Note: the PDK is modified. The flow below ran on ASAP7 with modified .lib files, in which the cells' delays, pin capacitances and power were randomly rescaled. The results are therefore not those of the original ASAP7. The other PDK files (.lef, .gds, wire RC) are unchanged.

## src/rtl/icache_fetch_pkg.sv

```systemverilog
// Shared definitions for the instruction cache: geometry, derived address-field widths,
// field typedefs, FSM state encoding and a helper to rebuild a word address from its fields.
package icache_fetch_pkg;

    localparam int unsigned WordSize  = 16;
    localparam int unsigned LineWords = 4;   // power of 2
    localparam int unsigned NumLines  = 4;   // power of 2
    localparam int unsigned OfsW      = $clog2(LineWords);
    localparam int unsigned IdxW      = $clog2(NumLines);
    localparam int unsigned TagW      = WordSize - OfsW - IdxW;

    typedef logic [WordSize-1:0] word_t;
    typedef logic [TagW-1:0]     tag_t;
    typedef logic [IdxW-1:0]     idx_t;
    typedef logic [OfsW-1:0]     ofs_t;

    typedef enum logic {
        StIdle = 1'b0,
        StFill = 1'b1
    } state_e;

    function automatic word_t line_addr(tag_t tag, idx_t idx, ofs_t ofs);
        return {tag, idx, ofs};
    endfunction

endpackage

```

## src/rtl/icache_fetch_if.sv

```systemverilog
// Fetch-port and memory-port bundle of the instruction cache.
//   cpu_read/cpu_address  -> cache : fetch request and word address (PC)
//   cpu_data/cpu_ready    <- cache : instruction and its valid strobe (0 = stall)
//   mem_read/mem_address  <- cache : line-fill request and current beat address
//   mem_data/mem_valid    -> cache : one fill beat per mem_valid cycle
// slave  : the cache side.  master : the datapath + memory side.
interface icache_fetch_if;
    import icache_fetch_pkg::*;

    logic  cpu_read;
    word_t cpu_address;
    word_t cpu_data;
    logic  cpu_ready;
    logic  mem_read;
    word_t mem_address;
    word_t mem_data;
    logic  mem_valid;

    modport slave (
        input  cpu_read, cpu_address, mem_data, mem_valid,
        output cpu_data, cpu_ready, mem_read, mem_address
    );

    modport master (
        output cpu_read, cpu_address, mem_data, mem_valid,
        input  cpu_data, cpu_ready, mem_read, mem_address
    );

endinterface

```

## src/rtl/icache_fetch_array.sv

```systemverilog
// Valid/tag/data storage of the direct-mapped cache.
//   Clk, Reset_N            : clock, synchronous active-low reset (clears valid bits only)
//   rd_idx_i, rd_ofs_i      : async read address -> rd_valid_o, rd_tag_o, rd_data_o
//   wr_en_i, wr_idx_i,
//   wr_ofs_i, wr_data_i     : sync single-word write
//   fill_done_i, fill_tag_i : on line completion write tag and set valid for wr_idx_i
module icache_fetch_array
    import icache_fetch_pkg::*;
(
    input  logic  Clk,
    input  logic  Reset_N,
    input  idx_t  rd_idx_i,
    input  ofs_t  rd_ofs_i,
    output logic  rd_valid_o,
    output tag_t  rd_tag_o,
    output word_t rd_data_o,
    input  logic  wr_en_i,
    input  idx_t  wr_idx_i,
    input  ofs_t  wr_ofs_i,
    input  word_t wr_data_i,
    input  logic  fill_done_i,
    input  tag_t  fill_tag_i
);

    logic [NumLines-1:0] valid_q;
    tag_t                tag_q  [NumLines];
    word_t               data_q [NumLines][LineWords];

    always_ff @(posedge Clk) begin
        if (!Reset_N) begin
            valid_q <= '0;
        end else if (fill_done_i) begin
            valid_q[wr_idx_i] <= 1'b1;
        end
    end

    // Tag and data need no reset: nothing reads them while the valid bit is clear.
    always_ff @(posedge Clk) begin
        if (wr_en_i) begin
            data_q[wr_idx_i][wr_ofs_i] <= wr_data_i;
        end
        if (fill_done_i) begin
            tag_q[wr_idx_i] <= fill_tag_i;
        end
    end

    assign rd_valid_o = valid_q[rd_idx_i];
    assign rd_tag_o   = tag_q[rd_idx_i];
    assign rd_data_o  = data_q[rd_idx_i][rd_ofs_i];

endmodule

```

## src/rtl/icache_fetch.sv

```systemverilog
// Direct-mapped read-only instruction cache in front of a multi-cycle memory.
// Hits answer in the same cycle; a miss stalls fetch and burst-fills the whole line.
//   Clk, Reset_N   : clock, synchronous active-low reset
//   cache_io       : fetch port (cpu_*) and line-fill port (mem_*), see icache_fetch_if
//   hit_count_o    : ready cycles serviced from the cache (wraps)
//   miss_count_o   : fills started (wraps)
module icache_fetch
    import icache_fetch_pkg::*;
(
    input  logic          Clk,
    input  logic          Reset_N,
    icache_fetch_if.slave cache_io,
    output word_t         hit_count_o,
    output word_t         miss_count_o
);

    state_e state_q, state_d;
    ofs_t   beat_q, beat_d;
    tag_t   base_tag_q, base_tag_d;
    idx_t   base_idx_q, base_idx_d;
    word_t  hit_cnt_q, hit_cnt_d;
    word_t  miss_cnt_q, miss_cnt_d;

    tag_t  req_tag;
    idx_t  req_idx;
    ofs_t  req_ofs;
    logic  rd_valid;
    tag_t  rd_tag;
    word_t rd_data;
    logic  hit;
    logic  wr_en;
    logic  fill_done;

    assign req_tag = cache_io.cpu_address[WordSize-1 -: TagW];
    assign req_idx = cache_io.cpu_address[OfsW+IdxW-1 : OfsW];
    assign req_ofs = cache_io.cpu_address[OfsW-1 : 0];

    // A fill writes the latched line, not whatever the datapath is presenting now.
    assign wr_en     = (state_q == StFill) && cache_io.mem_valid;
    assign fill_done = wr_en && (beat_q == ofs_t'(LineWords - 1));

    icache_fetch_array u_array (
        .Clk         (Clk),
        .Reset_N     (Reset_N),
        .rd_idx_i    (req_idx),
        .rd_ofs_i    (req_ofs),
        .rd_valid_o  (rd_valid),
        .rd_tag_o    (rd_tag),
        .rd_data_o   (rd_data),
        .wr_en_i     (wr_en),
        .wr_idx_i    (base_idx_q),
        .wr_ofs_i    (beat_q),
        .wr_data_i   (cache_io.mem_data),
        .fill_done_i (fill_done),
        .fill_tag_i  (base_tag_q)
    );

    assign hit = cache_io.cpu_read && rd_valid && (rd_tag == req_tag) && (state_q == StIdle);

    always_comb begin
        cache_io.cpu_ready   = hit;
        cache_io.cpu_data    = hit ? rd_data : '0;
        cache_io.mem_read    = (state_q == StFill);
        cache_io.mem_address = (state_q == StFill) ? line_addr(base_tag_q, base_idx_q, beat_q)
                                                   : '0;
    end

    always_comb begin
        state_d    = state_q;
        beat_d     = beat_q;
        base_tag_d = base_tag_q;
        base_idx_d = base_idx_q;
        hit_cnt_d  = hit_cnt_q;
        miss_cnt_d = miss_cnt_q;
        unique case (state_q)
            StIdle: begin
                if (cache_io.cpu_read) begin
                    if (hit) begin
                        hit_cnt_d = hit_cnt_q + word_t'(1);
                    end else begin
                        miss_cnt_d = miss_cnt_q + word_t'(1);
                        base_tag_d = req_tag;
                        base_idx_d = req_idx;
                        beat_d     = '0;
                        state_d    = StFill;
                    end
                end
            end
            StFill: begin
                if (cache_io.mem_valid) begin
                    beat_d = beat_q + ofs_t'(1);
                    if (fill_done) begin
                        beat_d  = '0;
                        state_d = StIdle;
                    end
                end
            end
        endcase
    end

    always_ff @(posedge Clk) begin
        if (!Reset_N) begin
            state_q    <= StIdle;
            beat_q     <= '0;
            base_tag_q <= '0;
            base_idx_q <= '0;
            hit_cnt_q  <= '0;
            miss_cnt_q <= '0;
        end else begin
            state_q    <= state_d;
            beat_q     <= beat_d;
            base_tag_q <= base_tag_d;
            base_idx_q <= base_idx_d;
            hit_cnt_q  <= hit_cnt_d;
            miss_cnt_q <= miss_cnt_d;
        end
    end

    assign hit_count_o  = hit_cnt_q;
    assign miss_count_o = miss_cnt_q;

endmodule

```

## src/flat_wrapper.sv

```systemverilog
// flat-port wrapper written by rule: the top's interface ports become plain ports
module icache_fetch_flat import icache_fetch_pkg::*;
  (Clk, Reset_N, hit_count_o, miss_count_o, cache_io_cpu_read, cache_io_cpu_address, cache_io_mem_data, cache_io_mem_valid, cache_io_cpu_data, cache_io_cpu_ready, cache_io_mem_read, cache_io_mem_address);
  icache_fetch_if cache_io_i ();
  input  logic Clk;
  input  logic Reset_N;
  output word_t hit_count_o;
  output word_t miss_count_o;
  input wire logic [$bits(cache_io_i.cpu_read)-1:0] cache_io_cpu_read;
  input wire logic [$bits(cache_io_i.cpu_address)-1:0] cache_io_cpu_address;
  input wire logic [$bits(cache_io_i.mem_data)-1:0] cache_io_mem_data;
  input wire logic [$bits(cache_io_i.mem_valid)-1:0] cache_io_mem_valid;
  output wire logic [$bits(cache_io_i.cpu_data)-1:0] cache_io_cpu_data;
  output wire logic [$bits(cache_io_i.cpu_ready)-1:0] cache_io_cpu_ready;
  output wire logic [$bits(cache_io_i.mem_read)-1:0] cache_io_mem_read;
  output wire logic [$bits(cache_io_i.mem_address)-1:0] cache_io_mem_address;
  assign cache_io_i.cpu_read = cache_io_cpu_read;
  assign cache_io_i.cpu_address = cache_io_cpu_address;
  assign cache_io_i.mem_data = cache_io_mem_data;
  assign cache_io_i.mem_valid = cache_io_mem_valid;
  assign cache_io_cpu_data = cache_io_i.cpu_data;
  assign cache_io_cpu_ready = cache_io_i.cpu_ready;
  assign cache_io_mem_read = cache_io_i.mem_read;
  assign cache_io_mem_address = cache_io_i.mem_address;
  icache_fetch u_core (.Clk(Clk), .Reset_N(Reset_N), .cache_io(cache_io_i), .hit_count_o(hit_count_o), .miss_count_o(miss_count_o));
endmodule
```

## config.mk

```make
export PLATFORM = asap7
export DESIGN_NAME = icache_fetch_flat
export DESIGN_NICKNAME = d
export VERILOG_FILES = /design/src/rtl/icache_fetch_pkg.sv /design/src/rtl/icache_fetch_if.sv /design/src/rtl/icache_fetch_array.sv /design/src/rtl/icache_fetch.sv /design/src/flat_wrapper.sv
export SDC_FILE = /design/constraint.sdc
export NUM_CORES = 1
export LEC_CHECK = 0
export BC_NLDM_LIB_FILES = /design/modified/asap7sc7p5t_AO_RVT_FF_nldm_211120.lib /design/modified/asap7sc7p5t_INVBUF_RVT_FF_nldm_220122.lib /design/modified/asap7sc7p5t_OA_RVT_FF_nldm_211120.lib /design/modified/asap7sc7p5t_SIMPLE_RVT_FF_nldm_211120.lib /design/modified/asap7sc7p5t_SEQ_RVT_FF_nldm_220123.lib
export BUFFER_PORTS_ARGS = -buffer_cell BUFx2_ASAP7_75t_R
export CORE_ASPECT_RATIO = 1.1
export CORE_UTILIZATION = 55
export CORNER = BC
export DETAILED_ROUTE_END_ITERATION = 8
export PLACE_DENSITY = 0.75
export RECOVER_POWER = 25
export SLEW_MARGIN = 0
export SYNTH_ARGS = -nofsm -noshare
export SYNTH_HDL_FRONTEND = slang
export SYNTH_SLANG_ARGS = --single-unit
```

## constraint.sdc

```tcl
# times in ps, capacitances in fF
create_clock -name Clk -period 590 [get_ports Clk]
set_clock_uncertainty 10 [all_clocks]
set_input_delay 118 -clock Clk [delete_from_list [all_inputs] [get_ports Clk]]
set_output_delay 118 -clock Clk [all_outputs]
set_load 5 [all_outputs]
```

## asap7_excerpts/config.mk

```make
# Excerpt of asap7/config.mk
# A value set with ?= is a default, which the design's own settings replace.
export DONT_USE_CELLS          = *x1p*_ASAP7* *xp*_ASAP7*
export DONT_USE_CELLS          += SDF* ICG*
export IO_PLACER_H             ?= M4
export IO_PLACER_V             ?= M5
export MIN_ROUTING_LAYER       ?= M2
export MIN_CLK_ROUTING_LAYER   ?= M4
export MAX_ROUTING_LAYER       ?= M7
```

## asap7_excerpts/tech.lef

```lef
# Excerpt of asap7/lef/asap7_tech_1x_201209.lef
LAYER M2
  TYPE ROUTING ;
  DIRECTION HORIZONTAL ;
  WIDTH 0.018 ;
  PITCH 0.045 0.036 ;
END M2
LAYER M3
  TYPE ROUTING ;
  DIRECTION VERTICAL ;
  PITCH 0.036 ;
  WIDTH 0.018 ;
END M3
LAYER M4
  TYPE ROUTING ;
  DIRECTION HORIZONTAL ;
  PITCH 0.048 ;
  WIDTH 0.024 ;
END M4
LAYER M5
  TYPE ROUTING ;
  DIRECTION VERTICAL ;
  PITCH 0.048 ;
  WIDTH 0.024 ;
END M5
LAYER M6
  TYPE ROUTING ;
  DIRECTION HORIZONTAL ;
  PITCH 0.064 ;
  WIDTH 0.032 ;
END M6
LAYER M7
  TYPE ROUTING ;
  DIRECTION VERTICAL ;
  PITCH 0.064 ;
  WIDTH 0.032 ;
  TYPE ROUTING ;
  DIRECTION VERTICAL ;
END M7
# Excerpt of asap7/lef/asap7sc7p5t_28_R_1x_220121a.lef
SITE asap7sc7p5t
  CLASS CORE ;
  SIZE 0.054 BY 0.270 ;
END asap7sc7p5t
```

## asap7_excerpts/setRC.tcl

```tcl
# Excerpt of asap7/setRC.tcl
# kohm/um and fF/um, for estimates until the routed wires are extracted.
set_layer_rc -layer M2 -resistance 4.62311E-02 -capacitance 1.84542E-01
set_layer_rc -layer M3 -resistance 3.63251E-02 -capacitance 1.53955E-01
set_layer_rc -layer M4 -resistance 2.03083E-02 -capacitance 1.89434E-01
set_layer_rc -layer M5 -resistance 1.93005E-02 -capacitance 1.71593E-01
set_layer_rc -layer M6 -resistance 1.18619E-02 -capacitance 1.76146E-01
set_layer_rc -layer M7 -resistance 1.25311E-02 -capacitance 1.47030E-01
set_wire_rc -signal -resistance 3.23151E-02 -capacitance 1.73323E-01
set_wire_rc -clock -resistance 5.13971E-02 -capacitance 1.44549E-01
```

## asap7_excerpts/modified/cells.lib

```liberty
/* Modified .lib (not the original ASAP7 values) */
/* An excerpt, not the whole library; the values are the modified ones that the flow read. Cells:
   for some kinds of gate, the type with the most total area after synthesis (run 1). It also covers
   part of the worst setup path after layout (run 1). Some of that path's arcs have their delay
   table, with only the index points near the path's slews and loads. Where several tables fit an
   arc's edges, the slowest sets its delay; tables that set no delay on this path are left out.
   Further tables are examples, with their first few index points only. Units and nominal
   conditions, the same in each file, are given once. Other cells, attributes and tables are
   omitted. */
/* /design/modified/asap7sc7p5t_AO_RVT_FF_nldm_211120.lib (modified) */
library (asap7sc7p5t_AO_RVT_FF_nldm_211120) {
  delay_model : table_lookup;
  capacitive_load_unit (1,ff);
  leakage_power_unit : "1pW";
  time_unit : "1ps";
  voltage_unit : "1V";
  nom_voltage : 0.77;
  lu_table_template (delay_template_7x7_x1) {
    variable_1 : input_net_transition;
    variable_2 : total_output_net_capacitance;
  }
  power_lut_template (power_template_7x7_x1) {
    variable_1 : input_transition_time;
    variable_2 : total_output_net_capacitance;
  }
  cell (AO21x1_ASAP7_75t_R) {
    area : 0.08748;
    leakage_power () {
      value : 48.3889;
    }
    pin (Y) {
      direction : output;
      function : "(A1 * A2) + (B)";
      max_capacitance : 46.08;
      timing () {
        related_pin : "A1";
        timing_sense : positive_unate;
        timing_type : combinational;
        cell_rise (delay_template_7x7_x1) {
          index_1 ("40, 80");
          index_2 ("2.88, 5.76, 11.52");
          values ( \
            "21.2891, 28.4613, 42.4684", \
            "23.9643, 31.155, 45.1814" \
          );
        }
      }
      internal_power () {
        related_pin : "B";
        when : "(!A1 * !A2)";
        rise_power (power_template_7x7_x1) {
          index_1 ("5, 10, 20");
          index_2 ("0.72, 1.44");
          values ( \
            "0.135774, 0.142161", \
            "0.129254, 0.13451", \
            "0.125437, 0.130202" \
          );
        }
      }
    }
    pin (A1) {
      direction : input;
      capacitance : 0.669609;
    }
    pin (A2) {
      direction : input;
      capacitance : 0.684907;
    }
    pin (B) {
      direction : input;
      capacitance : 0.68522;
    }
  }
}
/* /design/modified/asap7sc7p5t_INVBUF_RVT_FF_nldm_220122.lib (modified) */
library (asap7sc7p5t_INVBUF_RVT_FF_nldm_211120) {
  lu_table_template (delay_template_7x7_x1) {
    variable_1 : input_net_transition;
    variable_2 : total_output_net_capacitance;
  }
  cell (BUFx2_ASAP7_75t_R) {
    area : 0.0729;
    leakage_power () {
      value : 56.5361;
    }
    pin (Y) {
      direction : output;
      function : "A";
      max_capacitance : 92.16;
    }
    pin (A) {
      direction : input;
      capacitance : 0.577042;
    }
  }
  cell (BUFx6f_ASAP7_75t_R) {
    area : 0.1458;
    pin (Y) {
      direction : output;
      function : "A";
      max_capacitance : 184.32;
      timing () {
        related_pin : "A";
        timing_sense : positive_unate;
        timing_type : combinational;
        cell_rise (delay_template_7x7_x1) {
          index_1 ("20, 40, 80");
          index_2 ("11.52, 23.04, 46.08, 92.16");
          values ( \
            "25.3044, 32.195, 45.4619, 71.8129", \
            "29.8693, 36.7575, 50.088, 76.4743", \
            "35.8493, 42.7483, 55.9181, 82.4381" \
          );
        }
      }
    }
    pin (A) {
      direction : input;
      capacitance : 1.33316;
    }
  }
  cell (INVx1_ASAP7_75t_R) {
    area : 0.04374;
    leakage_power () {
      value : 15.9819;
    }
    pin (Y) {
      direction : output;
      function : "!A";
      max_capacitance : 46.08;
    }
    pin (A) {
      direction : input;
      capacitance : 0.813622;
    }
  }
  cell (INVx5_ASAP7_75t_R) {
    area : 0.10206;
    pin (Y) {
      direction : output;
      function : "!A";
      max_capacitance : 184.32;
      timing () {
        related_pin : "A";
        timing_sense : negative_unate;
        timing_type : combinational;
        cell_rise (delay_template_7x7_x1) {
          index_1 ("20, 40, 80");
          index_2 ("5.76, 11.52, 23.04");
          values ( \
            "16.9121, 23.4213, 33.8126", \
            "22.361, 31.1865, 44.4371", \
            "29.9483, 41.9273, 59.74" \
          );
        }
      }
    }
    pin (A) {
      direction : input;
      capacitance : 3.84182;
    }
  }
}
/* /design/modified/asap7sc7p5t_OA_RVT_FF_nldm_211120.lib (modified) */
library (asap7sc7p5t_OA_RVT_FF_nldm_211120) {
  lu_table_template (delay_template_7x7_x1) {
    variable_1 : input_net_transition;
    variable_2 : total_output_net_capacitance;
  }
  power_lut_template (power_template_7x7_x1) {
    variable_1 : input_transition_time;
    variable_2 : total_output_net_capacitance;
  }
  cell (OA211x2_ASAP7_75t_R) {
    area : 0.11664;
    leakage_power () {
      value : 60.4285;
    }
    pin (Y) {
      direction : output;
      function : "(A1 * B * C) + (A2 * B * C)";
      max_capacitance : 92.16;
      internal_power () {
        related_pin : "C";
        when : "(!A1 * A2 * B)";
        rise_power (power_template_7x7_x1) {
          index_1 ("5, 10");
          index_2 ("1.44, 2.88, 5.76");
          values ( \
            "0.229777, 0.235784, 0.24503", \
            "0.227647, 0.23345, 0.242775" \
          );
        }
      }
    }
    pin (A1) {
      direction : input;
      capacitance : 0.687281;
    }
    pin (A2) {
      direction : input;
      capacitance : 0.724432;
    }
    pin (B) {
      direction : input;
      capacitance : 0.555012;
    }
    pin (C) {
      direction : input;
      capacitance : 0.568021;
    }
  }
  cell (OA21x2_ASAP7_75t_R) {
    area : 0.10206;
    pin (Y) {
      direction : output;
      function : "(A1 * B) + (A2 * B)";
      max_capacitance : 92.16;
      timing () {
        related_pin : "B";
        timing_sense : positive_unate;
        timing_type : combinational;
        when : "(A1 * !A2)";
        cell_rise (delay_template_7x7_x1) {
          index_1 ("20, 40, 80");
          index_2 ("1.44, 2.88, 5.76");
          values ( \
            "17.6064, 19.9739, 24.0496", \
            "20.1931, 22.6223, 26.7588", \
            "23.916, 26.3941, 30.5909" \
          );
        }
      }
    }
    pin (A1) {
      direction : input;
      capacitance : 0.785313;
    }
    pin (A2) {
      direction : input;
      capacitance : 0.823582;
    }
    pin (B) {
      direction : input;
      capacitance : 0.808128;
    }
  }
}
/* /design/modified/asap7sc7p5t_SIMPLE_RVT_FF_nldm_211120.lib (modified) */
library (asap7sc7p5t_SIMPLE_RVT_FF_nldm_250407) {
  lu_table_template (delay_template_7x7) {
    variable_1 : input_net_transition;
    variable_2 : total_output_net_capacitance;
  }
  cell (AND3x1_ASAP7_75t_R) {
    area : 0.08748;
    cell_leakage_power : 51.5858;
    leakage_power () {
      value : 51.5858;
    }
    pin (Y) {
      direction : output;
      function : "(A * B * C)";
      max_capacitance : 46.08;
    }
    pin (A) {
      direction : input;
      capacitance : 0.620656;
    }
    pin (B) {
      direction : input;
      capacitance : 0.581825;
    }
    pin (C) {
      direction : input;
      capacitance : 0.613146;
    }
  }
  cell (AND4x1_ASAP7_75t_R) {
    area : 0.10206;
    pin (Y) {
      direction : output;
      function : "(A * B * C * D)";
      max_capacitance : 46.08;
      timing () {
        related_pin : "D";
        timing_sense : positive_unate;
        timing_type : combinational;
        cell_rise (delay_template_7x7) {
          index_1 ("5, 10, 20, 40");
          index_2 ("1.44, 2.88");
          values ( \
            "38.8402, 46.5391", \
            "39.785, 47.4742", \
            "41.4381, 49.1215", \
            "43.835, 51.6449" \
          );
        }
      }
    }
    pin (A) {
      direction : input;
      capacitance : 0.62471;
    }
    pin (B) {
      direction : input;
      capacitance : 0.583166;
    }
    pin (C) {
      direction : input;
      capacitance : 0.581505;
    }
    pin (D) {
      direction : input;
      capacitance : 0.598553;
    }
  }
  cell (NAND2x1_ASAP7_75t_R) {
    area : 0.08748;
    cell_leakage_power : 36.5114;
    leakage_power () {
      value : 36.5114;
    }
    pin (Y) {
      direction : output;
      function : "(!A) + (!B)";
      max_capacitance : 46.08;
      timing () {
        related_pin : "A";
        timing_sense : negative_unate;
        timing_type : combinational;
        cell_rise (delay_template_7x7) {
          index_1 ("5, 10");
          index_2 ("0.72, 1.44, 2.88");
          values ( \
            "7.057, 8.87905, 12.4209", \
            "8.54852, 10.3815, 13.9474" \
          );
        }
      }
    }
    pin (A) {
      direction : input;
      capacitance : 1.02503;
    }
    pin (B) {
      direction : input;
      capacitance : 1.02652;
    }
  }
  cell (NOR2x1_ASAP7_75t_R) {
    area : 0.08748;
    cell_leakage_power : 22.9365;
    leakage_power () {
      value : 22.9365;
    }
    pin (Y) {
      direction : output;
      function : "(!A * !B)";
      max_capacitance : 46.08;
      timing () {
        related_pin : "A";
        timing_sense : negative_unate;
        timing_type : combinational;
        cell_rise (delay_template_7x7) {
          index_1 ("5, 10");
          index_2 ("0.72, 1.44, 2.88");
          values ( \
            "7.96274, 10.1797, 14.5158", \
            "9.39302, 11.6807, 16.0385" \
          );
        }
      }
    }
    pin (A) {
      direction : input;
      capacitance : 1.03497;
    }
    pin (B) {
      direction : input;
      capacitance : 1.04898;
    }
  }
  cell (OR3x1_ASAP7_75t_R) {
    area : 0.08748;
    cell_leakage_power : 29.8507;
    leakage_power () {
      value : 29.8507;
    }
    pin (Y) {
      direction : output;
      function : "(A) + (B) + (C)";
      max_capacitance : 46.08;
      timing () {
        related_pin : "A";
        timing_sense : positive_unate;
        timing_type : combinational;
        cell_rise (delay_template_7x7) {
          index_1 ("5, 10, 20");
          index_2 ("0.72, 1.44, 2.88");
          values ( \
            "9.88567, 11.9454, 15.8061", \
            "11.2783, 13.3406, 17.2088", \
            "13.1805, 15.2725, 19.1936" \
          );
        }
      }
    }
    pin (A) {
      direction : input;
      capacitance : 0.784434;
    }
    pin (B) {
      direction : input;
      capacitance : 0.735824;
    }
    pin (C) {
      direction : input;
      capacitance : 0.775522;
    }
  }
  cell (XNOR2x2_ASAP7_75t_R) {
    area : 0.16038;
    cell_leakage_power : 78.7262;
    leakage_power () {
      value : 78.7262;
    }
    pin (Y) {
      direction : output;
      function : "(A * B) + (!A * !B)";
      max_capacitance : 92.16;
      timing () {
        related_pin : "B";
        timing_sense : negative_unate;
        timing_type : combinational;
        when : "!A";
        cell_fall (delay_template_7x7) {
          index_1 ("20, 40, 80");
          index_2 ("1.44, 2.88");
          values ( \
            "32.0977, 35.1031", \
            "35.1634, 38.1413", \
            "39.455, 42.4103" \
          );
        }
      }
    }
    pin (A) {
      direction : input;
      capacitance : 1.43938;
    }
    pin (B) {
      direction : input;
      capacitance : 1.34907;
    }
  }
}
/* /design/modified/asap7sc7p5t_SEQ_RVT_FF_nldm_220123.lib (modified) */
library (asap7sc7p5t_SEQ_RVT_FF_nldm_220123) {
  lu_table_template (delay_template_7x7) {
    variable_1 : input_net_transition;
    variable_2 : total_output_net_capacitance;
  }
  power_lut_template (passive_power_template_7x1) {
    variable_1 : input_transition_time;
  }
  cell (DFFHQNx1_ASAP7_75t_R) {
    area : 0.2916;
    leakage_power () {
      value : 97.9537;
    }
    pin (QN) {
      direction : output;
      function : "IQN";
      max_capacitance : 46.08;
      timing () {
        related_pin : "CLK";
        timing_sense : non_unate;
        timing_type : rising_edge;
        cell_rise (delay_template_7x7) {
          index_1 ("5, 10");
          index_2 ("0.72, 1.44");
          values ( \
            "33.4174, 36.7153", \
            "34.9745, 38.2331" \
          );
        }
      }
    }
    pin (CLK) {
      direction : input;
      capacitance : 0.50113;
      internal_power () {
        when : "(!D * !QN)";
        fall_power (passive_power_template_7x1) {
          index_1 ("5, 10, 20");
          values ( \
            "0.686142, 0.680603, 0.675674" \
          );
        }
      }
    }
    pin (D) {
      direction : input;
      capacitance : 0.596496;
    }
    ff (IQN,IQNN) {
      clocked_on : "CLK";
      next_state : "!D";
    }
  }
}
```

# results with the modified .lib
==> Word level (Yosys, flattened, before mapping) <==
Memories as Yosys holds them, arrays and structs flattened.
Index checks and enable logic that the tools add are counted.
{ "totals": {"register_bits": 53, "latchBits": 0, "ram_bits": 304, "rom_bits": 0, "in_bits": 36, "out_inout_bits": 66, "wordCells": 63, "mem_count": 2} }
{ "mem_list": {"columns": ["name", "depth", "word_bits", "rd", "rd_ports_with_merged_regs", "write_ports", "line_no", "text"], "rows": [
  ["u_core.u_array.data_q", 4, 64, 1, 0, 1, "icache_fetch_array.sv:27", "word_t data_q [NumLines][LineWords];"],
  ["u_core.u_array.tag_q", 4, 12, 1, 0, 1, "icache_fetch_array.sv:26", "tag_t tag_q [NumLines];"]
]} }
{ "classes": {"addsub": 3, "n_mul": 0, "div": 0, "n_lt_le_gt_ge": 6, "n_eq_ne": 5, "n_shift": 0, "mux": 25, "n_bitwise": 5, "n_reduce_logical": 10} }
{ "op_table": {"columns": ["cell", "n"], "rows": [
  ["16-bit two-way mux", 5],
  ["64-bit two-way mux", 1],
  ["16-bit by 1-bit adder with 16-bit output, second input constant", 2],
  ["16-bit binary-select mux with 2-bit select", 1],
  ["16-bit demux with 2-bit select", 1],
  ["12-bit equality test", 1],
  ["1-bit two-way mux", 9],
  ["3-bit AND reduction", 3],
  ["2-bit two-way mux", 4],
  ["1-bit logical AND", 7],
  ["3-bit >= comparator, second input constant", 2],
  ["2-bit by 3-bit < comparator with 1-bit output, second input constant", 2],
  ["2-bit != test, second input constant", 3],
  ["2-bit inverter with 3-bit output", 2],
  ["4-bit OR", 1],
  ["2-bit case mux with 2 select lines", 1],
  ["3-bit by 1-bit < comparator with 1-bit output, second input constant", 1],
  ["2-bit by 1-bit adder with 2-bit output, second input constant", 1],
  ["1-bit binary-select mux with 2-bit select", 1],
  ["1-bit demux with 2-bit select", 1],
  ["2-bit equality test, second input constant", 1],
  ["2-bit by 1-bit >= comparator with 1-bit output, second input constant", 1],
  ["1-bit inverter", 2],
  ["1-bit case mux with 2 select lines", 1]
]} }

==> Depth between registers and ports, before layout <==
Gate-level depths: netlist (run 1).
{ "depth": {"word_depth": 8, "ltp_mapped": 12, "mapped_depth_nobuf": 8} }

==> Hierarchy <==
Synthesis (run 1) repeated with hierarchy kept, for this count alone.
{ "hier_totals": {"hier_cells": 1962, "area_unflattened_um2": 246.971} }
{ "modules_own_cells": {"columns": ["mod", "n_inst", "cells_each", "area_each_um2", "seq_area_each_um2"], "rows": [
  ["icache_fetch_array", 1, 1618, 205.680, 89.813],
  ["icache_fetch", 1, 344, 41.291, 14.288]
]} }

==> Worst setup path before layout (run 1) <==
No wires, ideal clock.
{ "synth_timing": {"path_kind": "input -> output", "from": "input cache_io_cpu_address[2]", "to": "output cache_io_cpu_data[10]", "t_arrival_ps": 394.7, "required_ps": 462.0, "setup_slack_ps": 67.3, "stages": 11, "path_buffers": 5, "cell_sequence": "BUFx12f -> BUFx4f -> BUFx3 -> OA211x2 -> OA21x2 -> NOR3x1 -> AND4x1 -> AND4x1 -> BUFx3 -> BUFx6f -> OA21x2"} }
{ "synth_via": {"elab_chain_len": 6, "elab_cells_between_ends": 12, "cone_classes": "eq/ne (1); mux (6); reduce/logical (3); memory (2)"} }
{ "synth_rtl": {"columns": ["element", "line_no", "text"], "rows": [
  ["start: declaration", "flat_wrapper.sv:10", "input wire logic [$bits(cache_io_i.cpu_address)-1:0] cache_io_cpu_address;"],
  ["parallel branches: the longest is 3 deep, another holds memory read 4 x 12 bit", null, null],
  ["1-bit logical AND (*) (2 in a row)", "icache_fetch.sv:58", "assign hit = cache_io.cpu_read && rd_valid && (rd_tag == req_tag) && (state_q == StIdle);"],
  ["named net cache_io_cpu_ready", "flat_wrapper.sv:14", "output wire logic [$bits(cache_io_i.cpu_ready)-1:0] cache_io_cpu_ready;"],
  ["16-bit two-way mux (*)", "icache_fetch.sv:62", "cache_io.cpu_data = hit ? rd_data : '0;"],
  ["end: declaration", "flat_wrapper.sv:13", "output wire logic [$bits(cache_io_i.cpu_data)-1:0] cache_io_cpu_data;"]
]} }
Mark *: on every way through the listed nets, which the timed path passes. The select of a mux whose other input is x is not followed.

==> Worst setup path after layout (run 1) <==
{ "layout_timing": {"from": "input cache_io_cpu_address[2]", "to": "output cache_io_cpu_data[0]"} }
{ "layout_via": {"elab_chain_len": 6, "elab_cells_between_ends": 12, "cone_classes": "eq/ne (1); mux (6); reduce/logical (3); memory (2)"} }
{ "layout_rtl": {"columns": ["element", "line_no"], "rows": [
  ["parallel branches: the longest is 5 deep, another holds memory read 4 x 64 bit", null],
  ["16-bit two-way mux (*)", "icache_fetch.sv:62"]
]} }
Every way passes the cells marked *. The select of a mux whose other input is x is not followed.

==> Use of the excerpt's cells after synthesis (run 1) <==
{ "synth_cell_usage": {"columns": ["lib_cell", "n", "area_um2"], "rows": [
  ["DFFHQNx1", 357, 104.101],
  ["AO21x1", 293, 25.632],
  ["OA211x2", 164, 19.129],
  ["NOR2x1", 216, 18.896],
  ["NAND2x1", 185, 16.184],
  ["BUFx2", 154, 11.227],
  ["AND3x1", 97, 8.486],
  ["OA21x2", 79, 8.063],
  ["INVx1", 184, 8.048],
  ["OR3x1", 51, 4.461],
  ["AND4x1", 9, 0.919],
  ["BUFx6f", 6, 0.875],
  ["XNOR2x2", 5, 0.802],
  ["INVx5", 1, 0.102],
  ["types not in the excerpt (25)", 220, 25.471],
  ["total", 2021, 252.394]
]} }

==> Cell delays on the worst setup path of the routed design (run 1) <==
With extracted wires. A load is pins plus wire; the timer also models wire resistance, so a delay can differ from the table's value at that load.
{ "layout_launch": {"path_kind": "input -> output", "input_arrival_ps": 118.0} }
{ "layout_arcs": {"columns": ["lib_cell", "pins", "edge_in_out", "input_wire_delay_ps", "in_slew_ps", "fanout", "load_fF", "arc_delay_ps", "out_arrival_ps"], "rows": [
  ["BUFx4", "A->Y", "fall->fall", 0.1, 0.2, 21, 21.77, 33.6, 151.7],
  ["INVx5", "A->Y", "fall->rise", 7.7, 53.0, 21, 21.53, 46.5, 205.9],
  ["AO21x1", "A1->Y", "rise->rise", 2.1, 66.8, 3, 3.44, 24.4, 232.4],
  ["XNOR2x2", "B->Y", "rise->fall", 0.2, 22.8, 1, 1.40, 32.4, 265.0],
  ["AOI211x1", "A2->Y", "fall->rise", 0.1, 10.2, 1, 0.88, 10.2, 275.3],
  ["AND4x1", "B->Y", "rise->rise", 0.1, 18.9, 1, 0.86, 37.5, 312.9],
  ["AND4x1", "D->Y", "rise->rise", 0.1, 17.7, 1, 2.04, 44.2, 357.1],
  ["BUFx6f", "A->Y", "rise->rise", 0.3, 29.5, 21, 23.75, 25.7, 383.1],
  ["OA21x2", "B->Y", "rise->rise", 21.9, 75.8, 1, 0.92, 22.6, 427.6],
  ["BUFx2", "A->Y", "rise->rise", 0.1, 7.8, 1, 5.40, 24.6, 452.3]
]} }
{ "layout_path_end": {"t_arrival_ps": 452.9, "required_ps": 462.0, "setup_slack_ps": 9.1} }

# results with the modified .lib
==> reports/qor.csv, run 1 <==
stage,metric,value,unit
clocking,Worst-path clk slew,17,ps
flow_run,max-cap violation count,0,
synth,top cell type by total area after synthesis,DFFHQNx1,
floorplan,Die Y,24.5,µm
critical_path,Setup Crit Path Kind,primary input to output port,
clocking,Root Buffer Master,BUFx8,
status,status,completed,
critical_path,worst r2r src,u_core.cache_io.mem_read,
critical_path,Crit Path Max Fanout,21,
route,Post-route DRC,0,
global_route,gr usage total,11.4,%
synth,Syn. warnings,1,
timing,f_max,1.72,GHz
floorplan,Initial Utilization,56.0,%
final_layout,most frequent cells in the layout,"DFFHQNx1, AO21x1, NOR2x1",
critical_path,CP startpoint kind,primary input,
route,ANT nets after route,0,
critical_path,Slowest Stage Delay on Critical Path,47,ps
route,via count,17359,
synth,Synth Net Count,2057,
global_route,Top Usage Layer GRT,M2,
floorplan,IO Pins,102,
placed_design,instance area at placement,254,µm²
route,initial DRC count,482,
timing,Period minus WS final,581,ps
clocking,post-CTS setup buffer count,0,
placed_design,Port Buffer Count,101,
timing,Worst Tran Pin Value,266,ps
synth,Post-Syn Instances,2021,
synth,Synth cell types,39,
critical_path,WP data arrival,453,ps
final_layout,"commonest non-fill, non-tap cell in the layout",DFFHQNx1,
timing,RSZ-0062 raised after global routing,no,
global_route,M4 usage,2.39,%
global_route,M3 Use GR,23.1,%
final_layout,diode count,0,
critical_path,crit-path most repeated cell,AND4x1,
global_route,global-route wire length before repair,8.12,mm
critical_path,number of buffers and inverters on the critical path,4,
route,WL final,5.28,mm
route,DRT Pass-1 Iters,5,
route,vias per cell,7.97,
power_and_ir_drop,Max VDD drop,0.00356,V
worst_hold_path,hold depth,1,
critical_path,CP top delay family,buffers and inverters,
floorplan,die area,549,µm²
global_route,M2 Resource Use GR,28.3,%
final_layout,share of layout cells above drive strength 1,25.1,%
floorplan,# rows,82,
critical_path,worst r2r path cells,8,
clocking,clk sinks,357,
timing,Final Cycle Share,98.5,%
clocking,number of buffers created by CTS,19,
timing,"Slew Viols, Final",0,
critical_path,cell depth of the worst setup path,10,
global_route,number of global-route vias before repair,15267,
route,DR WL/cell,2.42,µm
synth,mapped cell area,252,µm²
power_and_ir_drop,total power,2.04,mW
worst_hold_path,hold worst-path end,u_core.u_array.tag_q[3][3],
timing,Final Hold Viols,0,
final_layout,Finished Layout Cells,2179,
critical_path,reg-to-reg endpoint,u_core.u_array.data_q[0][46],
critical_path,Critical Path RT,462,ps
critical_path,r2r setup slk,149,ps
power_and_ir_drop,power per standard cell area,7780,mW/mm²
synth,syn avg cell area,0.125,µm²
synth,share of the synthesized area in the top cell type,41.2,%
global_route,total grt overflow,0,
synth,post-synthesis register bit count,357,
critical_path,CP Capture Type,output port,
clocking,H-tree depth,1,
synth,post-synthesis sequential area ratio,41.2,%
clocking,Worst-Skew Late Latency,89,ps
synth,main area contributors after synthesis,"DFFHQNx1, AO21x1, OA211x2",
placed_design,GP Congestion,0.571,
final_layout,filler instances,2315,
timing,final setup fails,0,
worst_hold_path,min-delay src,u_core.u_array.tag_q[3][3],
critical_path,crit-path cells,BUFx4 -> INVx5 -> AO21x1 -> XNOR2x2 -> AOI211x1 -> AND4x1 -> AND4x1 -> BUFx6f -> OA21x2 -> BUFx2,
floorplan,Die W,22.4,µm
global_route,maximum number of pins on one net before global-route repair,84,
clocking,CTS tree,done,
placed_design,post-detail-place hpwl,3.38,mm
critical_path,CP max stage cell,INVx5,
final_layout,fin area,262,µm²
placed_design,placed cell count,2146,
power_and_ir_drop,Leak,101,nW
final_layout,nets@finish,2039,
clocking,Longest Clk Path Bufs,3,
floorplan,Core ar.,451,µm²
timing,Slew HR,16.9,%
timing,Sum Neg Setup Slack,0,ps
final_layout,Layout area overhead,3.71,%
worst_hold_path,worst min path class,register to register,
final_layout,"Core Util, Final",58.1,%
==> Yosys cell counts (all sizes together) <==
library cell,count
DFFHQN,357
AND4,9
AOI21,50
AND5,5
AO32,3
OR4,11
AO211,6
OAI21,21
AO22,5
NOR2,216
OA211,164
XOR2,2
OAI22,2
INV,186
OR5,5
XNOR2,5
OA21,79
NOR3,6
BUF,171
AND3,97
AOI221,1
NAND3,4
OR3,51
NAND2,185
AO21,295
OA22,1
AND2,59
AOI211,3
OR2,18
AOI22,4
==> timing repair <==
| item | in CTS | in global routing |
|---|---|---|
| resized for setup | 0 | 1 |
| endpoints found under the hold margin | 0 | 0 |
| setup endpoints to repair | 0 | 15 |
| hold buffers | 0 | 0 |
==> sequential cells by signal, indices dropped and copies added, names as in the netlist <==
name	count
u_core.base_idx_q	2
u_core.beat_q	2
u_core.cache_io.mem_read	1
u_core.miss_count_o	16
u_core.hit_count_o	16
u_core.u_array.data_q	256
u_core.u_array.valid_q	4
u_core.u_array.tag_q	48
u_core.base_tag_q	12
==> metrics by stage <==
| stage | hold WS, ps | setup WS [ps] |
|---|---|---|
| after floorplan | 23.4 | 67.3 |
| after global routing | 26.5 | 0.179 |
| after CTS | 25.0 | 10.5 |
| after global placement | 24.2 | 18.8 |
| after detailed placement | 24.8 | 11.6 |
| final | 24.7 | 9.12 |
==> worst max-delay path by stage <==
stage                             from                    end  slack, ps
3_5_place_dp   cache_io_cpu_address[3]   cache_io_cpu_data[0]         12
5_1_grt        cache_io_cpu_address[2]   cache_io_cpu_data[0]        0.2
3_3_place_gp   cache_io_cpu_address[3]  cache_io_cpu_data[13]         19
2_1_floorplan  cache_io_cpu_address[2]  cache_io_cpu_data[10]         67
6_report       cache_io_cpu_address[2]   cache_io_cpu_data[0]          9
4_1_cts        cache_io_cpu_address[3]   cache_io_cpu_data[0]         10
==> worst reg2reg max path, delay by kind of cell (launching register included) <==
kind            cells  stage delay (ps)
compound gates      1               18
buf+inv             3              154
simple gates        4              202
flops               1               55
==> final cells by class <==
cell class | count | area [µm²] | share of cell area [%]
Multi-Input combinational cell | 1307 | 126 | 48.3
Sequential cell | 357 | 104 | 39.8
Timing Repair Buffer | 132 | 10.7 | 4.08
Inverter | 186 | 8.25 | 3.15
Clock buffer | 26 | 6.62 | 2.53
Tap cell | 164 | 4.78 | 1.83
Clock inverter | 7 | 0.860 | 0.329
==> power by group <==
part | internal [mW] | total (mW) | switching, mW | leakage, nW
clock | 0.251 | 0.570 | 0.320 | 4.46
sequential | 1.01 | 1.09 | 0.0795 | 33.2
combinational | 0.202 | 0.379 | 0.176 | 63.4
total | 1.46 | 2.04 | 0.576 | 101
==> per-layer routing <==
layer	share of wire, %	wire length [µm]	vias up
M6	0	0	0
M2	40	2120	9513
M1	-	-	6735
M7	0	0	-
M3	48	2530	1054
M4	11	561	57
M5	1.3	71	0
==> logic make-up (layout without fill, tap and decap cells) <==
group           after synthesis  count (layout)  share of synthesized area (%)
simple gates                666             666                           23.7
compound gates              634             634                           25.9
flops                       357             357                           41.2
buf+inv                     357             351                           8.65
xor+xnor                      7               7                          0.445
Note: power is estimated with default switching activity, not from simulation.
==> run 2, diff against run 1 <==
BUFFER_PORTS_ARGS = unset   (was -buffer_cell BUFx2_ASAP7_75t_R)
DONT_BUFFER_PORTS = 1   (was unset)
PLACE_DENSITY = 0.73   (was 0.75)
# results with the modified .lib
==> run 2 against run 1 <==
  * The flow now finishes with violations (max-slew violations, negative setup slack)
  * Total power decreased by 2.7%
  * Wire length down 3.2%
  * Clock-buffer cell count is 1 higher
  * Critical path depth fell by 2
  * Combinational power is 10% lower
  * Register-to-register slack got worse by 22 ps
  * Utilization is 1.9 points lower
  * Non-clock buffer count decreased by 105
  * Critical endpoint is now cache_io_cpu_ready
  * Largest cell class unchanged
  * Largest power group unchanged
==> reports/qor.csv, run 2 (same netlist as run 1, synthesis figures left out) <==
stage,metric,value,unit
global_route,M2 Resource Use GR,26.7,%
route,initial DRC count,483,
status,failing checks,"max-slew violations, negative setup slack",
final_layout,filler instances,2294,
route,ANT nets after route,0,
floorplan,Die Y,24.5,µm
clocking,Worst-Skew Late Latency,90,ps
placed_design,instance area at placement,246,µm²
global_route,M4 usage,2.78,%
flow_run,max-cap violation count,0,
timing,RSZ-0062 raised after global routing,no,
power_and_ir_drop,logic gate share of total power,17.2,%
timing,final setup fails,1,
placed_design,GP Congestion,0.555,
final_layout,fin area,253,µm²
global_route,number of global-route vias before repair,14637,
final_layout,share of layout cells above drive strength 1,20.9,%
timing,Final Cycle Share,101,%
power_and_ir_drop,total power,1.98,mW
timing,"Slew Viols, Final",23,
power_and_ir_drop,power per standard cell area,7820,mW/mm²
timing,Period minus WS final,593,ps
worst_hold_path,worst min path class,primary input to register,
final_layout,Largest Register,u_core.u_array.data_q,
floorplan,IO Pins,102,
clocking,Root Buffer Master,BUFx8,
critical_path,WP data arrival,465,ps
clocking,Longest Clk Path Bufs,3,
route,DRT Pass-1 Iters,4,
timing,f_max,1.69,GHz
clocking,number of buffers created by CTS,19,
global_route,Top Usage Layer GRT,M2,
global_route,global-route wire length before repair,7.84,mm
final_layout,biggest regs,"u_core.u_array.data_q x256, u_core.u_array.tag_q x48",
timing,Sum Neg Setup Slack,-3.00,ps
power_and_ir_drop,Flop pwr share,54.9,%
floorplan,# rows,82,
clocking,PostCTS Resize Cnt,0,
clocking,H-tree depth,1,
final_layout,Largest register FFs,256,
final_layout,Layout area overhead,0.376,%
power_and_ir_drop,Pint,1.45,mW
timing,Worst Tran Pin Value,333,ps
route,WL final,5.11,mm
critical_path,Setup Crit Path Kind,primary input to output port,
final_layout,"commonest non-fill, non-tap cell in the layout",DFFHQNx1,
floorplan,die area,549,µm²
route,DR WL/cell,2.47,µm
route,Post-route DRC,0,
route,via count,16758,
final_layout,Finished Layout Cells,2073,
global_route,total grt overflow,0,
final_layout,diode count,0,
clocking,CTS tree,done,
final_layout,nets@finish,1934,
floorplan,Initial Utilization,56.0,%
clocking,CTS Hold Bufs,0,
clocking,Worst-path clk slew,18,ps
critical_path,CP startpoint kind,primary input,
global_route,gr usage total,11.0,%
status,status,"finished, violations left",
timing,Worst Slack Setup Final,-3.00,ps
final_layout,most frequent cells in the layout,"DFFHQNx1, AO21x1, NOR2x1",
route,vias per cell,8.08,
critical_path,Crit Path Max Fanout,91,
floorplan,Die W,22.4,µm
placed_design,placed cell count,2040,
timing,Slew HR,-4.11,%
placed_design,post-detail-place hpwl,3.28,mm
global_route,maximum number of pins on one net before global-route repair,179,
power_and_ir_drop,Sw Pwr,0.532,mW
timing,Final Hold Viols,0,
global_route,M3 Use GR,22.0,%
placed_design,Port Buffer Count,0,
clocking,clk sinks,357,
power_and_ir_drop,Max VDD drop,0.00307,V
power_and_ir_drop,Switching Share,26.9,%
critical_path,Critical Path RT,462,ps
clocking,post-CTS setup buffer count,0,
critical_path,CP Capture Type,output port,
power_and_ir_drop,Leak,96.9,nW
floorplan,Core ar.,451,µm²
power_and_ir_drop,clock share of power,27.9,%
## run 2: cell types whose count changed in the layout (fill, tap and decap cells not counted), moves of 2 or more
cell,before,now
BUFx6f,10,3
BUFx2,106,11
BUFx4,2,0
INVx4,4,1
## run 2: layout make-up
cell class	instances	area, µm²	area share [%]
Multi-Input combinational cell	1307	126	49.9
Clock inverter	5	0.379	0.150
Timing Repair Buffer	27	2.80	1.10
Sequential cell	357	104	41.1
Tap cell	164	4.78	1.89
Clock buffer	27	6.55	2.58
Inverter	186	8.27	3.26
## run 2: critical path, stage by stage
cell and delay (ps):
INVx6 51, OA211x2 49, OR3x1 29, AOI22x1 13, AND4x1 36, AND4x1 41, BUFx6f 24, BUFx3 34
## run 2: layer usage
layer / part of all wire, % / up-vias / routed length [µm]
M6: 0 / 0 / 0
M3: 47 / 905 / 2420
M5: 2.0 / 0 / 102
M7: 0 / - / 0
M1: - / 6524 / -
M2: 41 / 9264 / 2080
M4: 10 / 65 / 518
## run 2: worst paths after layout
path	to	slack [ps]	start	cells past startpoint
setup / recovery	cache_io_cpu_ready	-3	cache_io_cpu_address[3]	8
hold / removal	u_core.u_array.data_q[0][23]	18	cache_io_mem_data[7]	1
setup reg to reg	u_core.u_array.data_q[0][41]	127	u_core.cache_io.mem_read	8
hold reg to reg	u_core.u_array.tag_q[1][1]	24	u_core.u_array.tag_q[1][1]	1
## run 2: stage by stage
step           worst slack, ps  hold slack [ps]  utilization (%)
6_report                 -3.00             17.9             56.2
5_1_grt                   4.64             14.4             56.2
4_1_cts                   25.1             15.7             56.1
3_5_place_dp              32.8             24.4             54.6
3_3_place_gp              27.8             24.4             54.6
2_1_floorplan             67.3             23.4                -
## run 2: power groups by stage
| stage | Combinational, mW | Clock [mW] | Sequential, mW |
|---|---|---|---|
| 6_report | 0.341 | 0.553 | 1.09 |
| 5_1_grt | 0.356 | 0.579 | 1.09 |
| 4_1_cts | 0.331 | 0.556 | 1.09 |
| 3_5_place_dp | 0.328 | 0 | 1.12 |
| 3_3_place_gp | 0.327 | 0 | 1.12 |
| 2_1_floorplan | 0.346 | 0 | 1.11 |
==> run 3, diff against run 2 <==
ABC_AREA = 1   (was unset)
# results with the modified .lib
==> run 3 against run 2 <==
  * The run still ends with max-slew violations, negative setup slack unresolved
  * Highest routed layer unchanged
  * Sequential share of layout area fell by 2.2 points
  * Area after synthesis rose by 5.3%
  * Critical path depth rose by 2
  * Final area rose by 5.7%
  * Sequential power fell by 6%
  * Utilization fell by 0.37 points
  * Combinational power fell by 8.8%
  * Cell count rose by 5.1%
==> reports/qor.csv, run 3 <==
stage,metric,value,unit
status,status,"finished, violations left",
status,failing checks,"max-slew violations, negative setup slack",
critical_path,Crit Path Max Fanout,172,
route,DRT Pass-1 Iters,4,
placed_design,GP Congestion,0.555,
timing,"Slew Viols, Final",100,
power_and_ir_drop,Max VDD drop,0.00424,V
power_and_ir_drop,Leak,94.6,nW
timing,Worst Tran Pin Value,395,ps
global_route,global-route wire length before repair,8.16,mm
flow_run,max-cap violation count,0,
final_layout,Layout area overhead,0.784,%
timing,hold_ws,17.7,ps
clocking,Longest Clk Path Bufs,3,
route,DR WL/cell,2.43,µm
global_route,maximum number of pins on one net before global-route repair,173,
global_route,Top Usage Layer GRT,M2,
clocking,clk sinks,357,
clocking,Root Buffer Master,BUFx8,
global_route,M3 Use GR,23.2,%
global_route,M2 Resource Use GR,24.9,%
critical_path,CP max stage cell,BUFx2,
synth,Synth cell types,30,
worst_hold_path,min-delay src,Reset_N,
synth,Post-synth ARST share,0,%
global_route,number of global-route vias before repair,15270,
timing,Final Cycle Share,102,%
clocking,CTS Hold Bufs,0,
timing,final setup fails,17,
floorplan,IO Pins,102,
route,ANT nets after route,0,
global_route,total grt overflow,0,
final_layout,area of the multi-input gates,143,µm²
critical_path,r2r setup slk,153,ps
synth,post-synthesis sequential area ratio,39.2,%
synth,Syn. warnings,1,
worst_hold_path,hold depth,2,
critical_path,Critical Path RT,462,ps
floorplan,Die Y,25.1,µm
synth,Main synth FF type,DFFHQNx1,
timing,Worst Slack Setup Final,-13.0,ps
timing,Period minus WS final,603,ps
power_and_ir_drop,power per standard cell area,7110,mW/mm²
synth,"top cells by count, synth","AO21x1, NAND2x1, DFFHQNx1",
route,Post-route DRC,0,
route,WL M4,481,µm
final_layout,biggest regs,"u_core.u_array.data_q x256, u_core.u_array.tag_q x48",
placed_design,Port Buffer Count,0,
final_layout,"Core Util, Final",55.8,%
clocking,Worst-Skew Late Latency,91,ps
timing,f_max,1.66,GHz
final_layout,Largest Register,u_core.u_array.data_q,
floorplan,Core ar.,480,µm²
global_route,gr usage total,10.9,%
route,vias per cell,7.79,
route,M3 wire len,2.65,mm
final_layout,Largest register FFs,256,
synth,Synth Net Count,2149,
critical_path,WP data arrival,475,ps
route,WL M2,2.04,mm
floorplan,Die W,23.0,µm
synth,main area contributors after synthesis,"DFFHQNx1, AO21x1, NAND2x1",
final_layout,"commonest non-fill, non-tap cell in the layout",AO21x1,
synth,post-synthesis register bit count,357,
critical_path,crit-path cells,INVx5 -> BUFx6f -> BUFx2 -> AO21x1 -> AO21x1 -> NAND2x1 -> OA21x2 -> AOI22x1 -> NOR3x1 -> BUFx3,
critical_path,CP Capture Type,output port,
worst_hold_path,hold worst-path end,u_core.miss_count_o[0],
timing,Slew HR,-23.4,%
clocking,Worst-path clk slew,17,ps
clocking,number of buffers created by CTS,19,
critical_path,CP startpoint kind,primary input,
timing,Final Hold Viols,0,
floorplan,Initial Utilization,55.4,%
clocking,post-CTS setup buffer count,0,
global_route,M4 usage,2.83,%
synth,Post-Syn Instances,2113,
synth,syn avg cell area,0.126,µm²
route,WL final,5.30,mm
critical_path,Slowest Stage Delay on Critical Path,73,ps
final_layout,share of layout cells above drive strength 1,16.4,%
floorplan,# rows,85,
timing,RSZ-0062 raised after global routing,no,
placed_design,post-detail-place hpwl,3.25,mm
final_layout,diode count,0,
critical_path,reg-to-reg endpoint,u_core.u_array.tag_q[3][11],
final_layout,filler instances,2490,
route,via count,16977,
critical_path,Setup Crit Path Kind,primary input to output port,
final_layout,most frequent cells in the layout,"AO21x1, NAND2x1, DFFHQNx1",
critical_path,worst r2r path cells,6,
synth,top cell type by total area after synthesis,DFFHQNx1,
route,initial DRC count,335,
floorplan,die area,575,µm²
critical_path,worst r2r src,u_core.cache_io.mem_read,
synth,mapped cell area,266,µm²
critical_path,crit-path most repeated cell,AO21x1,
final_layout,nets@finish,2033,
final_layout,FF+latch area,104,µm²
clocking,PostCTS Resize Cnt,0,
worst_hold_path,worst min path class,primary input to register,
clocking,CTS tree,done,
synth,most instantiated library cell after synthesis,AO21x1,
power_and_ir_drop,total power,1.90,mW
synth,share of the synthesized area in the top cell type,39.2,%
clocking,H-tree depth,1,
critical_path,critical path launch point,cache_io_cpu_address[2],
-- run 3: cell types whose count changed after synthesis, moves of 29 or more --
cell     change
AND2x2      -49
AND3x1      -91
AO21x1     +117
AOI21x1     +33
INVx1       -57
NAND2x1    +193
NAND3x1     +29
OA211x2    -164
OA21x2     +134
OR3x1       -51
-- run 3: worst max path at each step --
stage | end | slack (ps) | depth (start not counted)
5_1_grt | cache_io_cpu_data[4] | 2 | 10
3_5_place_dp | cache_io_cpu_data[1] | 37 | 10
4_1_cts | cache_io_cpu_data[1] | 36 | 11
3_3_place_gp | cache_io_cpu_data[6] | 34 | 11
6_report | cache_io_cpu_data[4] | -13 | 10
2_1_floorplan | cache_io_cpu_data[0] | 107 | 12
-- run 3: kinds of logic (layout without fill, tap and decap cells) --
kind of cell    after synthesis  count (layout)  synth area share, %
buf+inv                     294             189                 7.14
xor+xnor                     27              27                 1.63
compound gates              762             762                 28.3
flops                       357             357                 39.2
simple gates                673             673                 23.8
-- run 3: per-layer routing --
metal	up-vias	part of all wire, %
M1	6687	-
M6	0	0
M4	75	9.1
M3	808	50
M7	-	0
M5	0	2.5
M2	9407	38
-- run 3: final cells by class --
cell class              instances  area share, %
multi-input cells            1462           53.3
flip-flops and latches        357           38.9
clock buffers                  28           2.69
inverters                     129           2.15
well taps                     170           1.85
repair buffers                 28           1.07
clock inverters                 4         0.0980
-- run 3: critical path, delay by kind of cell --
kind            cells  cell delay, ps
compound gates      4              64
buf+inv             4             189
simple gates        2              24
-- run 3: through the flow --
| step | instances | TNS (ps) | cell area (µm²) | worst slack [ps] |
|---|---|---|---|---|
| 2_1_floorplan | 2113 | 0 | 266 | 107 |
| 3_3_place_gp | 2145 | 0 | 260 | 34.4 |
| 3_5_place_dp | 2145 | 0 | 260 | 36.6 |
| 4_1_cts | 2177 | 0 | 268 | 35.8 |
| 5_1_grt | 2178 | 0 | 268 | 1.64 |
| 6_report | 2178 | -105 | 268 | -13.0 |
-- run 3: power breakdown --
part	internal, mW	switching, mW
sequential	0.965	0.0515
clock	0.267	0.311
combinational	0.176	0.135
total	1.41	0.497
